### src/rtl/button_conditioner.sv
// Synchronise, debounce and mutually exclude the increase/decrease buttons.
// Held levels feed the controller; one-cycle pulses mark accepted presses.
module button_debounce #(
   parameter int DEB_CYCLES = 1000000,
   parameter int CNT_W      = 20
) (
   input  logic clk_i,
   input  logic reset,
   input  logic s_i,
   output logic deb_o
);
   typedef enum logic [1:0] {
      IDLE,
      PRESS_WAIT,
      PRESSED,
      RELEASE_WAIT
   } state_t;

   localparam logic [CNT_W-1:0] LAST = CNT_W'(DEB_CYCLES - 1);
   localparam logic [CNT_W-1:0] ONE  = CNT_W'(1);

   state_t           state, state_nx;
   logic [CNT_W-1:0] cnt, cnt_nx;

   always_ff @(posedge clk_i) begin
      if (reset) begin
         state <= IDLE;
         cnt   <= '0;
      end else begin
         state <= state_nx;
         cnt   <= cnt_nx;
      end
   end

   always_comb begin
      state_nx = state;
      cnt_nx   = cnt;
      unique case (state)
         IDLE: begin
            if (s_i) begin
               state_nx = PRESS_WAIT;
               cnt_nx   = ONE;
            end
         end
         PRESS_WAIT: begin
            if (!s_i) begin
               state_nx = IDLE;
               cnt_nx   = '0;
            end else if (cnt == LAST) begin
               state_nx = PRESSED;
               cnt_nx   = '0;
            end else begin
               cnt_nx = cnt + ONE;
            end
         end
         PRESSED: begin
            if (!s_i) begin
               state_nx = RELEASE_WAIT;
               cnt_nx   = ONE;
            end
         end
         RELEASE_WAIT: begin
            if (s_i) begin
               state_nx = PRESSED;
               cnt_nx   = '0;
            end else if (cnt == LAST) begin
               state_nx = IDLE;
               cnt_nx   = '0;
            end else begin
               cnt_nx = cnt + ONE;
            end
         end
         default: begin
            state_nx = IDLE;
            cnt_nx   = '0;
         end
      endcase
   end

   always_comb begin
      deb_o = (state == PRESSED) || (state == RELEASE_WAIT);
   end
endmodule

module button_conditioner #(
   parameter int DEB_CYCLES = 1000000,
   parameter int CNT_W      = 20
) (
   input  logic clk_i,
   input  logic reset,
   input  logic aum_btn_i,
   input  logic baja_btn_i,
   output logic aumC_o,
   output logic bajaC_o,
   output logic aum_press_o,
   output logic baja_press_o
);
   logic aum_s1, aum_s2;
   logic baja_s1, baja_s2;
   logic aum_deb, baja_deb;
   logic aum_nx, baja_nx;

   always_ff @(posedge clk_i) begin
      if (reset) begin
         aum_s1  <= 1'b0;
         aum_s2  <= 1'b0;
         baja_s1 <= 1'b0;
         baja_s2 <= 1'b0;
      end else begin
         aum_s1  <= aum_btn_i;
         aum_s2  <= aum_s1;
         baja_s1 <= baja_btn_i;
         baja_s2 <= baja_s1;
      end
   end

   button_debounce #(
      .DEB_CYCLES(DEB_CYCLES),
      .CNT_W     (CNT_W)
   ) u_aum (
      .clk_i(clk_i),
      .reset(reset),
      .s_i  (aum_s2),
      .deb_o(aum_deb)
   );

   button_debounce #(
      .DEB_CYCLES(DEB_CYCLES),
      .CNT_W     (CNT_W)
   ) u_baja (
      .clk_i(clk_i),
      .reset(reset),
      .s_i  (baja_s2),
      .deb_o(baja_deb)
   );

   // Pulses compare the next exclusive level against the current one, so a
   // simultaneous rise of both buttons (next level 0) never pulses.
   assign aum_nx  = aum_deb & ~baja_deb;
   assign baja_nx = baja_deb & ~aum_deb;

   always_ff @(posedge clk_i) begin
      if (reset) begin
         aumC_o       <= 1'b0;
         bajaC_o      <= 1'b0;
         aum_press_o  <= 1'b0;
         baja_press_o <= 1'b0;
      end else begin
         aumC_o       <= aum_nx;
         bajaC_o      <= baja_nx;
         aum_press_o  <= aum_nx & ~aumC_o;
         baja_press_o <= baja_nx & ~bajaC_o;
      end
   end
endmodule

### config.mk
export PLATFORM = ihp-sg13g2
export DESIGN_NAME = button_conditioner
export DESIGN_NICKNAME = d
export VERILOG_FILES = /design/src/rtl/button_conditioner.sv
export SDC_FILE = /design/constraint.sdc
export NUM_CORES = 1
export LEC_CHECK = 0
export BUFFER_PORTS_ARGS = -buffer_cell sg13g2_buf_4
export CORE_MARGIN = 25
export CORE_UTILIZATION = 35
export DETAILED_ROUTE_END_ITERATION = 8
export SETUP_SLACK_MARGIN = 0.02
export SLEW_MARGIN = 30
export SYNTH_ARGS = -nofsm -noshare
export SYNTH_HDL_FRONTEND = slang
export SYNTH_HIERARCHICAL = 1
export SYNTH_SLANG_ARGS = --single-unit
### constraint.sdc
create_clock -name clk_i -period 1.6 [get_ports clk_i]
set_input_delay 0.4 -clock clk_i [delete_from_list [all_inputs] [get_ports clk_i]]
set_output_delay 0.4 -clock clk_i [all_outputs]
set_load 0.02 [all_outputs]
After elaboration in Yosys (flattened, before gate mapping):

Index checks and enable logic that the tools add are counted.

* bits in registers: 52
* output and inout bits: 4
* logic and storage cells: 72

* $add $sub $neg: 2
* equal/unequal tests: 16
* multiplexer cells: 26
* bitwise logic cells: 8
* reduce and logical (&&, ||, !) cells: 8

Operators by type and width (count)
* 2-to-1 mux 20 bit: 10
* case mux 20 bit (4 select lines): 2
* adder 20 x 1 -> 20 bit, second input constant: 2
* == test 20 bit, second input constant: 2
* 2-to-1 mux 2 bit: 12
* case mux 2 bit (4 select lines): 2
* inequality test 3 x 2 -> 1 bit, second input constant: 4
* == test 2 bit, second input constant: 4
* inequality test 2 bit, second input constant: 4
* AND reduction 4 bit: 2
* bitwise AND 1 bit: 4
* == test 2 x 1 -> 1 bit, second input constant: 2
* logical NOT 2 bit: 2
* NOT 1 bit: 4
* AND reduction 2 bit: 2
* logical OR 1 bit: 2

Depth between registers and ports, before layout:

Gate-level depths: netlist of the first run.

* depth after elaboration: 5
* gate-level depth with buffers: 7

Modules after synthesis:

Netlist of the first run, hierarchy kept.

By module, submodules not included
* button_debounce (u_aum): instances 1, cells each 161, area an instance 2392.9 um^2
* button_debounce (u_baja): instances 1, cells each 155, area an instance 2331.4 um^2
* button_conditioner: instances 1, cells each 19, area an instance 511.7 um^2

Worst setup path before layout of the first run:

OpenSTA, ideal clock, no wires.

* path type: register to register
* start point: reg u_baja.cnt[0]
* end point: reg u_baja.cnt[19]
* setup time: 0.122 ns
* data arrival time: 1.110 ns
* required time: 1.478 ns
* setup slack: 0.368 ns
* stages on the path, launching flop included: 7
* period minus slack after synthesis: 1.232 ns
* path through: dfrbpq_1 > buf_8 > nand4_1 > nor4_2 > nand4_1 > xor2_1 > nor2_1

* word-level cells in the longest chain between the ends: 4
* elaborated cells on any way between the ends: 6

RTL lines
* start: declaration: line 23 `logic [CNT_W-1:0] cnt, cnt_nx;`
* start signal: assignment: line 31 `cnt <= cnt_nx;`
* adder 20 x 1 -> 20 bit or == test 20 bit (tied branches)
* 2-to-1 mux 20 bit (*): line 49, 66
* 2-to-1 mux 20 bit, on equally long branches: line 63, 46
* case mux 20 bit (4 select lines) (*): line 38 `unique case (state)`

Every way passes the cells marked *; elsewhere a longest branch is shown, timed or not.
A chain may end at the register's enable or synchronous reset.

Worst setup path in the final report of the first run:

* start point: reg u_aum.cnt[0]
* end point: reg u_aum.cnt[18]

* word-level cells in the longest chain between the ends: 4
* elaborated cells on any way between the ends: 6

RTL lines (line)
* start: declaration: 23
* start signal: assignment: 31
* adder 20 x 1 -> 20 bit or == test 20 bit (tied branches)
* 2-to-1 mux 20 bit (*): 49, 66
* 2-to-1 mux 20 bit, on equally long branches: 63, 46
* case mux 20 bit (4 select lines) (*): 38

Marks and branches as above.

==> summary.txt, run 1 <==
Psw: 0.000342 W
Clock power frac: 21.4%
vias in the first global route: 2342
GRT Util Overall: 3.90%
Port Buffers: 7
peak supply drop: 3.33 mV
Cell Area, Synth: 5240 um2
Flop pwr share: 75.5%
share of cells above drive strength 1: 7.09%
Metal2 Wirelength: 4340 um
minimum clock period after layout: 1.38 ns
CTS Buf Count: 9
drt via density: 5.89
Seq/Total Area, Yosys: 48.7%
critical path type: reg2reg
clk root buf: buf_4
WP data arrival: 1.50 ns
full die area: 29700 um2
Final Hold Viols: 0
Core Area: 14200 um2
DRT antenna net count: 0
gp weighted congestion: 0.454
status: complete, no violations
first-pass GRT wire length: 13600 um
post-CTS repair timing setup buffer count: 0
Tcrit/Tclk final: 86.2%
largest area contributor in the netlist: dfrbpq_1
DR iter-0 viols: 143
Clock Tree Buf Depth: 2
H-tree depth: 3
RSZ-0062 raised after global routing: false
power share of the combinational group: 3.1%
maximum fanout along the worst path: 8
P_int: 0.00200 W
routing usage on Metal4: 0%
worst hold path type: reg2reg
Worst setup EP type: register
Nets: 411
GRT Metal3 Usage: 6.32%
hold bufs inserted after CTS: 0
Clock Pin Slew Worst Setup and Hold Paths: 0.05 ns
final setup fails: 0
CP required: 1.72 ns
well tap count: 0
top cell type's share of synthesized area: 48.7%
FMAX: 0.725 GHz
worst path cell trace: nand3_1, nor4_2, nand3_1, a221oi_1, a21o_1
Metal3 wire length: 3520 um
Max-slew headroom: 87.0%
slowest cell on the critical path: nor4_2
n_diodes: 0
max-fanout violation count: 0
routed wl Metal4: 168 um
Slew @ Worst Pin: 0.327 ns
Synth area leaders: dfrbpq_1 49%, nand3_1 5.0%, a21oi_1 4.9%
initial antenna violation count: 0
Metal2 Use GR: 9.62%
Worst Setup Start Kind: register
Layout Skew: 0.00824 ns
Worst path max stage delay: 0.36 ns
post-CTS sizing: 0
# Max-Cap Violations: 0
GR peak layer: Metal2
hpwl dp: 6060 um
Synth warnings: 5
FP Rows: 31
Post-Route WL: 8030 um
clock sinks: 52
fin. max-slew vios: 0
Synth Area per Inst: 15.6 um2
die width: 172 um
via count: 2410
Final TNS setup: 0 ns
I/O pins: 8
drt first pass iters: 4
drt drc: 0
Initial Util: 36.8%
gr ovfl total: 0
Synth Instances: 335
P&R area growth vs syn: 11.7%
switching portion of total power: 14.6%
most frequent cells in the layout: 52 x dfrbpq_1, 52 x tiehi, 31 x nor2_1
CTS tree: done
chip height: 172 um
worst skew pair latency: 0.24 ns
cell repeated most along the worst path: nand3_1
Synth cell types: 33
final core utilization: 41.1%
WL per Instance: 19.6 um
FF+latch count, synth: 52
Lkg Pwr: 538 nW
PwrDens: 401 nW/um2
FILL cells: 906
pin count of the biggest net entering global routing: 9
synthesized netlist by cell type:
master	count
nor3_1	8
nand2b_1	6
buf_2	1
inv_1	17
buf_8	1
xor2_1	7
a21oi_1	28
nor4_1	6
or2_2	1
and4_1	2
a22oi_1	11
or4_1	1
nand3_1	29
nor2_2	2
nor2_1	31
dfrbpq_1	52
and2_1	10
nor4_2	3
tiehi	3
or2_1	3
a21o_1	5
buf_1	7
nor3_2	2
buf_4	3
a221oi_1	3
and3_1	6
nor2b_1	16
nand2_1	22
nand3b_1	7
nand2b_2	2
o21ai_1	27
nand4_1	12
mux2_1	1
sequential cells by signal (all words and copies together), names as in the netlist:
name	cells
baja_s1	1
u_aum/state	2
u_baja/state	2
baja_press_o	1
aum_press_o	1
u_aum/cnt	20
u_baja/cnt	20
bajaC_o	1
baja_s2	1
aum_s1	1
aum_s2	1
aumC_o	1
path summary, 6_finish.rpt:
check | slack [ns] | end | start | depth (start not counted)
worst max-delay path | 0.22 | u_aum/cnt[18]$_SDFFE_PP0P_ | u_aum/cnt[0]$_SDFFE_PP0P_ | 5
worst min-delay path | 0.27 | aum_s2$_SDFF_PP0_ | aum_s1$_SDFF_PP0_ | 1
worst max register to register | 0.22 | u_aum/cnt[18]$_SDFFE_PP0P_ | u_aum/cnt[0]$_SDFFE_PP0P_ | 5
worst min register to register | 0.27 | aum_s2$_SDFF_PP0_ | aum_s1$_SDFF_PP0_ | 1
final cells by class:
type / instances / area (um2) / share of cell area (%)
flip-flops and latches: 52 / 2550 / 43.6
multi-input cells: 251 / 2450 / 41.9
tie cells: 52 / 377 / 6.45
repair buffers: 24 / 230 / 3.94
clock buffers: 9 / 131 / 2.23
inverters: 17 / 92.5 / 1.58
clock inverters: 4 / 21.8 / 0.372
per-stage QoR:
stage	setup slack, ns	power [W]	area (um2)	hold slack (ns)	instances
after floorplan	0.368	0.00185	5590	0.243	384
after global placement	0.286	0.00187	5700	0.251	396
after detailed placement	0.247	0.00187	5700	0.255	396
after CTS	0.228	0.00237	5850	0.277	409
after global routing	0.0949	0.00244	5850	0.282	409
final	0.221	0.00234	5850	0.270	409
worst max-delay path: cells and delay by family, from the launching register on:
kind	cells	cell delay, ns
simple gates	3	0.77
compound gates	2	0.26
flops	1	0.24
kinds of logic (layout without fill, tap and decap cells):
logic type,Yosys count,count (layout),share of synthesized area [%]
and+or+nand+nor,169,169,30.6
buffers and inverters,29,54,4.19
muxes,1,1,0.347
xor gates and xnor gates,7,7,1.94
AOI/OAI and AO/OA,74,74,13.9
other,3,52,0.416
DFF,52,52,48.7
power by group through the flow:
| stage | logic, W | registers (W) | clock network, W |
|---|---|---|---|
| detailed placement | 0.0000695 | 0.00180 | 0 |
| floorplan | 0.0000546 | 0.00180 | 0 |
| finish | 0.0000717 | 0.00177 | 0.000502 |
| CTS | 0.0000698 | 0.00177 | 0.000535 |
| global placement | 0.0000687 | 0.00180 | 0 |
| global route | 0.0000822 | 0.00177 | 0.000587 |
routing by layer:
| metal | vias to the layer above | part of all wire (%) |
|---|---|---|
| Metal1 | 1317 | - |
| Metal5 | - | 0 |
| Metal4 | 0 | 2.1 |
| Metal2 | 1046 | 54 |
| Metal3 | 47 | 44 |
Note: power is estimated with default switching activity, not from simulation.
==> run 2, diff against run 1 <==
Settings changed: PLACE_DENSITY set to 0.58.
==> summary.txt, run 2 (synthesis gave the netlist of run 1 again) <==
status: complete, no violations (unchanged)
Slew @ Worst Pin: 0.385 ns (was 0.327 ns)
full die area: 29700 um2 (unchanged)
critical path type: reg2reg (unchanged)
well tap count: 0 (unchanged)
FP Rows: 31 (unchanged)
pin count of the biggest net entering global routing: 9 (unchanged)
Worst path top cell family by delay: simple AND/OR/NAND/NOR gates (unchanged)
Tcrit/Tclk final: 87.6% (was 86.2%)
vias in the first global route: 2562 (was 2342)
n_diodes: 0 (unchanged)
drt via density: 5.95 (was 5.89)
hpwl dp: 6330 um (was 6060 um)
flop2flop setup slack: 0.20 ns (was 0.22 ns)
chip height: 172 um (unchanged)
CTS tree: done (unchanged)
Tot Pwr: 0.00235 W (was 0.00234 W)
I/O pins: 8 (unchanged)
Levels on crit path: 5 (unchanged)
drt drc: 0 (unchanged)
WP data arrival: 1.51 ns (was 1.50 ns)
Inst Count DP: 397 (was 396)
first-pass GRT wire length: 14800 um (was 13600 um)
largest registers: u_aum/cnt (20), u_baja/cnt (20) (unchanged)
FILL cells: 899 (was 906)
Max-slew headroom: 84.6% (was 87.0%)
Worst path max stage delay: 0.36 ns (about the same)
FMAX: 0.713 GHz (was 0.725 GHz)
hold bufs inserted after CTS: 0 (unchanged)
clk root buf: buf_4 (unchanged)
gp weighted congestion: 0.459 (was 0.454)
peak supply drop: 4.76 mV (was 3.33 mV)
register area: 2550 um2 (unchanged)
die width: 172 um (unchanged)
fin. max-slew vios: 0 (unchanged)
CP required: 1.71 ns (was 1.72 ns)
Cell Count, Final, Fillers Out: 410 (was 409)
share of cells above drive strength 1: 6.59% (was 7.09%)
Worst Setup Start Kind: register (unchanged)
final setup fails: 0 (unchanged)
Post-Route WL: 8410 um (was 8030 um)
Nets: 412 (was 411)
GRT Util Overall: 4.28% (was 3.90%)
minimum clock period after layout: 1.40 ns (was 1.38 ns)
H-tree depth: 3 (unchanged)
maximum fanout along the worst path: 8 (unchanged)
P&R area growth vs syn: 11.7% (about the same)
max-fanout violation count: 0 (unchanged)
worst skew pair latency: 0.24 ns (about the same)
worst hold path type: reg2reg (unchanged)
Buf+Inv Stages, Crit Path: 0 (unchanged)
initial antenna violation count: 0 (unchanged)
reg2reg end: u_aum/cnt[19]$_SDFFE_PP0P_ (was u_aum/cnt[18]$_SDFFE_PP0P_)
drt first pass iters: 4 (unchanged)
crit path from: u_aum/cnt[6]$_SDFFE_PP0P_ (was u_aum/cnt[0]$_SDFFE_PP0P_)
multi-input gate area in the final layout: 2450 um2 (unchanged)
Layout Skew: 0.00608 ns (was 0.00824 ns)
cell repeated most along the worst path: nand3_1 (unchanged)
path depth of the worst reg2reg path: 5 (unchanged)
via count: 2438 (was 2410)
gr ovfl total: 0 (unchanged)
Lkg Pwr: 538 nW (about the same)
WL per Instance: 20.5 um (was 19.6 um)
slowest cell on the critical path: nor4_2 (unchanged)
RSZ-0062 raised after global routing: false (unchanged)
DRT antenna net count: 0 (unchanged)
clock sinks: 52 (unchanged)
Clock Pin Slew Worst Setup and Hold Paths: 0.05 ns (about the same)
RR Startpoint: u_aum/cnt[6]$_SDFFE_PP0P_ (was u_aum/cnt[0]$_SDFFE_PP0P_)
CTS Buf Count: 9 (unchanged)
Core Area: 14200 um2 (unchanged)
worst path cell trace: nand3_1, nor4_2, nand3_1, or2_1, a22oi_1 (was nand3_1, nor4_2, nand3_1, a221oi_1, a21o_1)
Clock Tree Buf Depth: 2 (unchanged)
post-CTS sizing: 0 (unchanged)
Final TNS setup: 0 ns (unchanged)
most frequent cells in the layout: 52 x dfrbpq_1, 52 x tiehi, 31 x nor2_1 (unchanged)
area post-placement: 5700 um2 (about the same)
DR iter-0 viols: 178 (was 143)
Final Cell Area: 5850 um2 (about the same)
Worst setup EP type: register (unchanged)
Port Buffers: 7 (unchanged)
# Max-Cap Violations: 0 (unchanged)
Final Hold Viols: 0 (unchanged)
Initial Util: 36.8% (unchanged)
CP endpoint: u_aum/cnt[19]$_SDFFE_PP0P_ (was u_aum/cnt[18]$_SDFFE_PP0P_)
post-CTS repair timing setup buffer count: 0 (unchanged)
PwrDens: 401 nW/um2 (about the same)
==> run 2: changes by cell type in the layout (fill, tap and decap cells not counted), sizes merged <==
cell and change:
buf +1
==> run 2: report_power, final <==
group / internal (W) / switching [W] / total (W)
clock network: 0.000215 / 0.000290 / 0.000505
registers: 0.00176 / 0.00000611 / 0.00177
logic: 0.0000215 / 0.0000498 / 0.0000714
==> run 2: layout make-up <==
class	instances	share of cell area [%]
Timing Repair Buffer	25	4.00
Multi-Input combinational cell	251	41.8
Tie cell	52	6.45
Inverter	17	1.58
Sequential cell	52	43.5
Clock buffer	9	2.23
Clock inverter	4	0.372
==> run 2: worst register-to-register path: stages (launching register included) <==
cell and delay (ns):
dfrbpq_1 0.26, nand3_1 0.24, nor4_2 0.36, nand3_1 0.19, or2_1 0.14, a22oi_1 0.08
==> run 2: worst min-delay path by stage <==
stage                  startpoint                  to  slack, ns  cells after the start
2_1_floorplan   aum_s1$_SDFF_PP0_   aum_s2$_SDFF_PP0_       0.24                      1
3_3_place_gp   baja_s1$_SDFF_PP0_  baja_s2$_SDFF_PP0_       0.25                      1
3_5_place_dp   baja_s1$_SDFF_PP0_  baja_s2$_SDFF_PP0_       0.25                      1
4_1_cts         aum_s1$_SDFF_PP0_   aum_s2$_SDFF_PP0_       0.26                      1
5_1_grt         aum_s1$_SDFF_PP0_   aum_s2$_SDFF_PP0_       0.27                      1
6_report        aum_s1$_SDFF_PP0_   aum_s2$_SDFF_PP0_       0.26                      1
==> run 2: per-stage QoR <==
stage	util, %	setup WS [ns]	hold slack (ns)
after global placement	40.0	0.285	0.247
after detailed placement	40.0	0.256	0.249
after floorplan	-	0.368	0.243
final	41.1	0.198	0.256
after CTS	41.1	0.230	0.256
after global routing	41.1	0.0733	0.271
==> run 2: layer usage <==
| metal | wire (um) | vias up | share of wire [%] | track usage, % |
|---|---|---|---|---|
| Metal5 | 0 | - | 0 | 0 |
| Metal4 | 83 | 0 | 0.99 | 0 |
| Metal3 | 4130 | 25 | 49 | 7.46 |
| Metal2 | 4190 | 1091 | 50 | 9.90 |
| Metal1 | - | 1322 | - | - |
==> run 3, diff against run 2 <==
Settings changed: BUFFER_PORTS_ARGS -buffer_cell sg13g2_buf_4 to -buffer_cell sg13g2_buf_1, CTS_CLUSTER_SIZE set to 7.
==> summary.txt, run 3 (synthesis gave the netlist of run 1 again) <==
worst skew pair latency: 0.23 ns (was 0.24 ns)
P&R area growth vs syn: 11.6% (was 11.7%)
full die area: 29700 um2 (unchanged)
I/O pins: 8 (unchanged)
PwrDens: 401 nW/um2 (about the same)
FILL cells: 928 (was 899)
status: complete, no violations (unchanged)
FMAX: 0.756 GHz (was 0.713 GHz)
drt via density: 5.91 (was 5.95)
switching portion of total power: 14.6% (was 14.7%)
die width: 172 um (unchanged)
FP Rows: 31 (unchanged)
drt first pass iters: 4 (unchanged)
Port Buffers: 7 (unchanged)
minimum clock period after layout: 1.32 ns (was 1.40 ns)
Max-slew headroom: 86.0% (was 84.6%)
n_diodes: 0 (unchanged)
post-CTS repair timing setup buffer count: 0 (unchanged)
hold path startpoint: baja_s1$_SDFF_PP0_ (was aum_s1$_SDFF_PP0_)
Final Hold Viols: 0 (unchanged)
Post-Route WL: 8260 um (was 8410 um)
final setup fails: 0 (unchanged)
largest registers: u_aum/cnt (20), u_baja/cnt (20) (unchanged)
via count: 2459 (was 2438)
vias in the first global route: 2440 (was 2562)
Initial Util: 36.8% (unchanged)
well tap count: 0 (unchanged)
DR iter-0 viols: 205 (was 178)
Final TNS setup: 0 ns (unchanged)
cell repeated most along the worst path: nand4_1 (was nand3_1)
Nets: 418 (was 412)
crit path from: u_baja/cnt[7]$_SDFFE_PP0P_ (was u_aum/cnt[6]$_SDFFE_PP0P_)
Lkg Pwr: 531 nW (was 538 nW)
# Max-Cap Violations: 0 (unchanged)
gp weighted congestion: 0.461 (was 0.459)
routed wl Metal4: 156 um (was 83 um)
critical path type: reg2reg (unchanged)
Worst Setup Start Kind: register (unchanged)
CTS tree: done (unchanged)
Worst Hold Endpoint: baja_s2$_SDFF_PP0_ (was aum_s2$_SDFF_PP0_)
Clock power frac: 21.4% (was 21.5%)
worst path cell trace: nand4_1, nor4_2, nand4_1, xor2_1, nor2_1 (was nand3_1, nor4_2, nand3_1, or2_1, a22oi_1)
Clock Pin Slew Worst Setup and Hold Paths: 0.06 ns (was 0.05 ns)
path depth of the worst reg2reg path: 5 (unchanged)
hpwl dp: 6290 um (was 6330 um)
RSZ-0062 raised after global routing: false (unchanged)
hold bufs inserted after CTS: 0 (unchanged)
chip height: 172 um (unchanged)
power share of the combinational group: 3.0% (about the same)
Clock Tree Buf Depth: 2 (unchanged)
Metal2 Wirelength: 4070 um (was 4190 um)
clk root buf: buf_4 (unchanged)
H-tree depth: 3 (unchanged)
Worst path max stage delay: 0.31 ns (was 0.36 ns)
Psw: 0.000342 W (was 0.000346 W)
Hold Path Depth: 1 (unchanged)
worst hold path type: reg2reg (unchanged)
CTS Buf Count: 9 (unchanged)
most frequent cells in the layout: 52 x dfrbpq_1, 52 x tiehi, 31 x nor2_1, 31 x buf_1, 29 x nand3_1 (was 52 x dfrbpq_1, 52 x tiehi, 31 x nor2_1)
slowest cell on the critical path: nor4_2 (unchanged)
Core Area: 14200 um2 (unchanged)
Slew @ Worst Pin: 0.351 ns (was 0.385 ns)
clock sinks: 52 (unchanged)
DRT antenna net count: 0 (unchanged)
flop2flop setup slack: 0.28 ns (was 0.20 ns)
Layout Skew: 0.00900 ns (was 0.00608 ns)
Flop pwr share: 75.6% (was 75.4%)
Cell Count, Final, Fillers Out: 416 (was 410)
drt drc: 0 (unchanged)
RR Startpoint: u_baja/cnt[7]$_SDFFE_PP0P_ (was u_aum/cnt[6]$_SDFFE_PP0P_)
fin. max-slew vios: 0 (unchanged)
post-CTS sizing: 0 (unchanged)
reg2reg end: u_baja/cnt[18]$_SDFFE_PP0P_ (was u_aum/cnt[19]$_SDFFE_PP0P_)
peak supply drop: 3.92 mV (was 4.76 mV)
CP required: 1.70 ns (was 1.71 ns)
Metal3 wire length: 4030 um (was 4130 um)
maximum fanout along the worst path: 7 (was 8)
share of cells above drive strength 1: 4.57% (was 6.59%)
Worst setup EP type: register (unchanged)
first-pass GRT wire length: 14100 um (was 14800 um)
max-fanout violation count: 0 (unchanged)
initial antenna violation count: 0 (unchanged)
pin count of the biggest net entering global routing: 9 (unchanged)
GRT Util Overall: 4.04% (was 4.28%)
P_int: 0.00200 W (about the same)
Inst Count DP: 403 (was 397)
Tcrit/Tclk final: 82.6% (was 87.6%)
WL per Instance: 19.9 um (was 20.5 um)
gr ovfl total: 0 (unchanged)
WP data arrival: 1.42 ns (was 1.51 ns)
-- run 3: worst max path at each step --
| stage | to | slack (ns) | cells past startpoint |
|---|---|---|---|
| 2_1_floorplan | u_baja/cnt[19]$_SDFFE_PP0P_ | 0.37 | 6 |
| 5_1_grt | u_aum/cnt[18]$_SDFFE_PP0P_ | 0.11 | 5 |
| 4_1_cts | u_baja/cnt[18]$_SDFFE_PP0P_ | 0.27 | 5 |
| 3_3_place_gp | u_aum/cnt[7]$_SDFFE_PP0P_ | 0.28 | 6 |
| 6_report | u_baja/cnt[18]$_SDFFE_PP0P_ | 0.28 | 5 |
| 3_5_place_dp | u_aum/cnt[7]$_SDFFE_PP0P_ | 0.24 | 6 |
-- run 3: worst max-delay path: cells and delay by family, from the launching register on --
| kind | cells | cell delay [ns] |
|---|---|---|
| XOR/XNOR | 1 | 0.13 |
| flip-flops | 1 | 0.26 |
| AND/OR/NAND/NOR | 4 | 0.81 |
-- run 3: through the flow --
step	power (W)	worst slack [ns]	hold slack, ns	instance area, um2	utilization (%)
5_1_grt	0.00242	0.111	0.272	5840	41.1
4_1_cts	0.00237	0.275	0.263	5840	41.1
3_3_place_gp	0.00187	0.277	0.248	5690	40.0
6_report	0.00234	0.278	0.262	5840	41.1
3_5_place_dp	0.00187	0.243	0.249	5690	40.0
2_1_floorplan	0.00185	0.368	0.243	5590	-
-- run 3: power by group through the flow --
| stage | clock, W | combinational (W) | sequential (W) |
|---|---|---|---|
| detailed placement | 0 | 0.0000701 | 0.00180 |
| finish | 0.000501 | 0.0000713 | 0.00177 |
| global route | 0.000571 | 0.0000829 | 0.00177 |
| global placement | 0 | 0.0000689 | 0.00180 |
| floorplan | 0 | 0.0000546 | 0.00180 |
| CTS | 0.000532 | 0.0000704 | 0.00177 |
-- run 3: area by class of cell --
type | count | area, um2 | area share, %
multi-input cells | 251 | 2450 | 41.9
clock buffers | 9 | 131 | 2.24
clock inverters | 4 | 21.8 | 0.373
inverters | 17 | 92.5 | 1.58
flip-flops and latches | 52 | 2550 | 43.6
repair buffers | 31 | 225 | 3.85
tie cells | 52 | 377 | 6.46
-- run 3: routing by layer --
metal	vias to the layer above	global-route usage [%]	share of wire (%)
Metal2	1088	9.55	49
Metal1	1334	-	-
Metal4	0	0	1.9
Metal5	-	0	0
Metal3	37	6.90	49
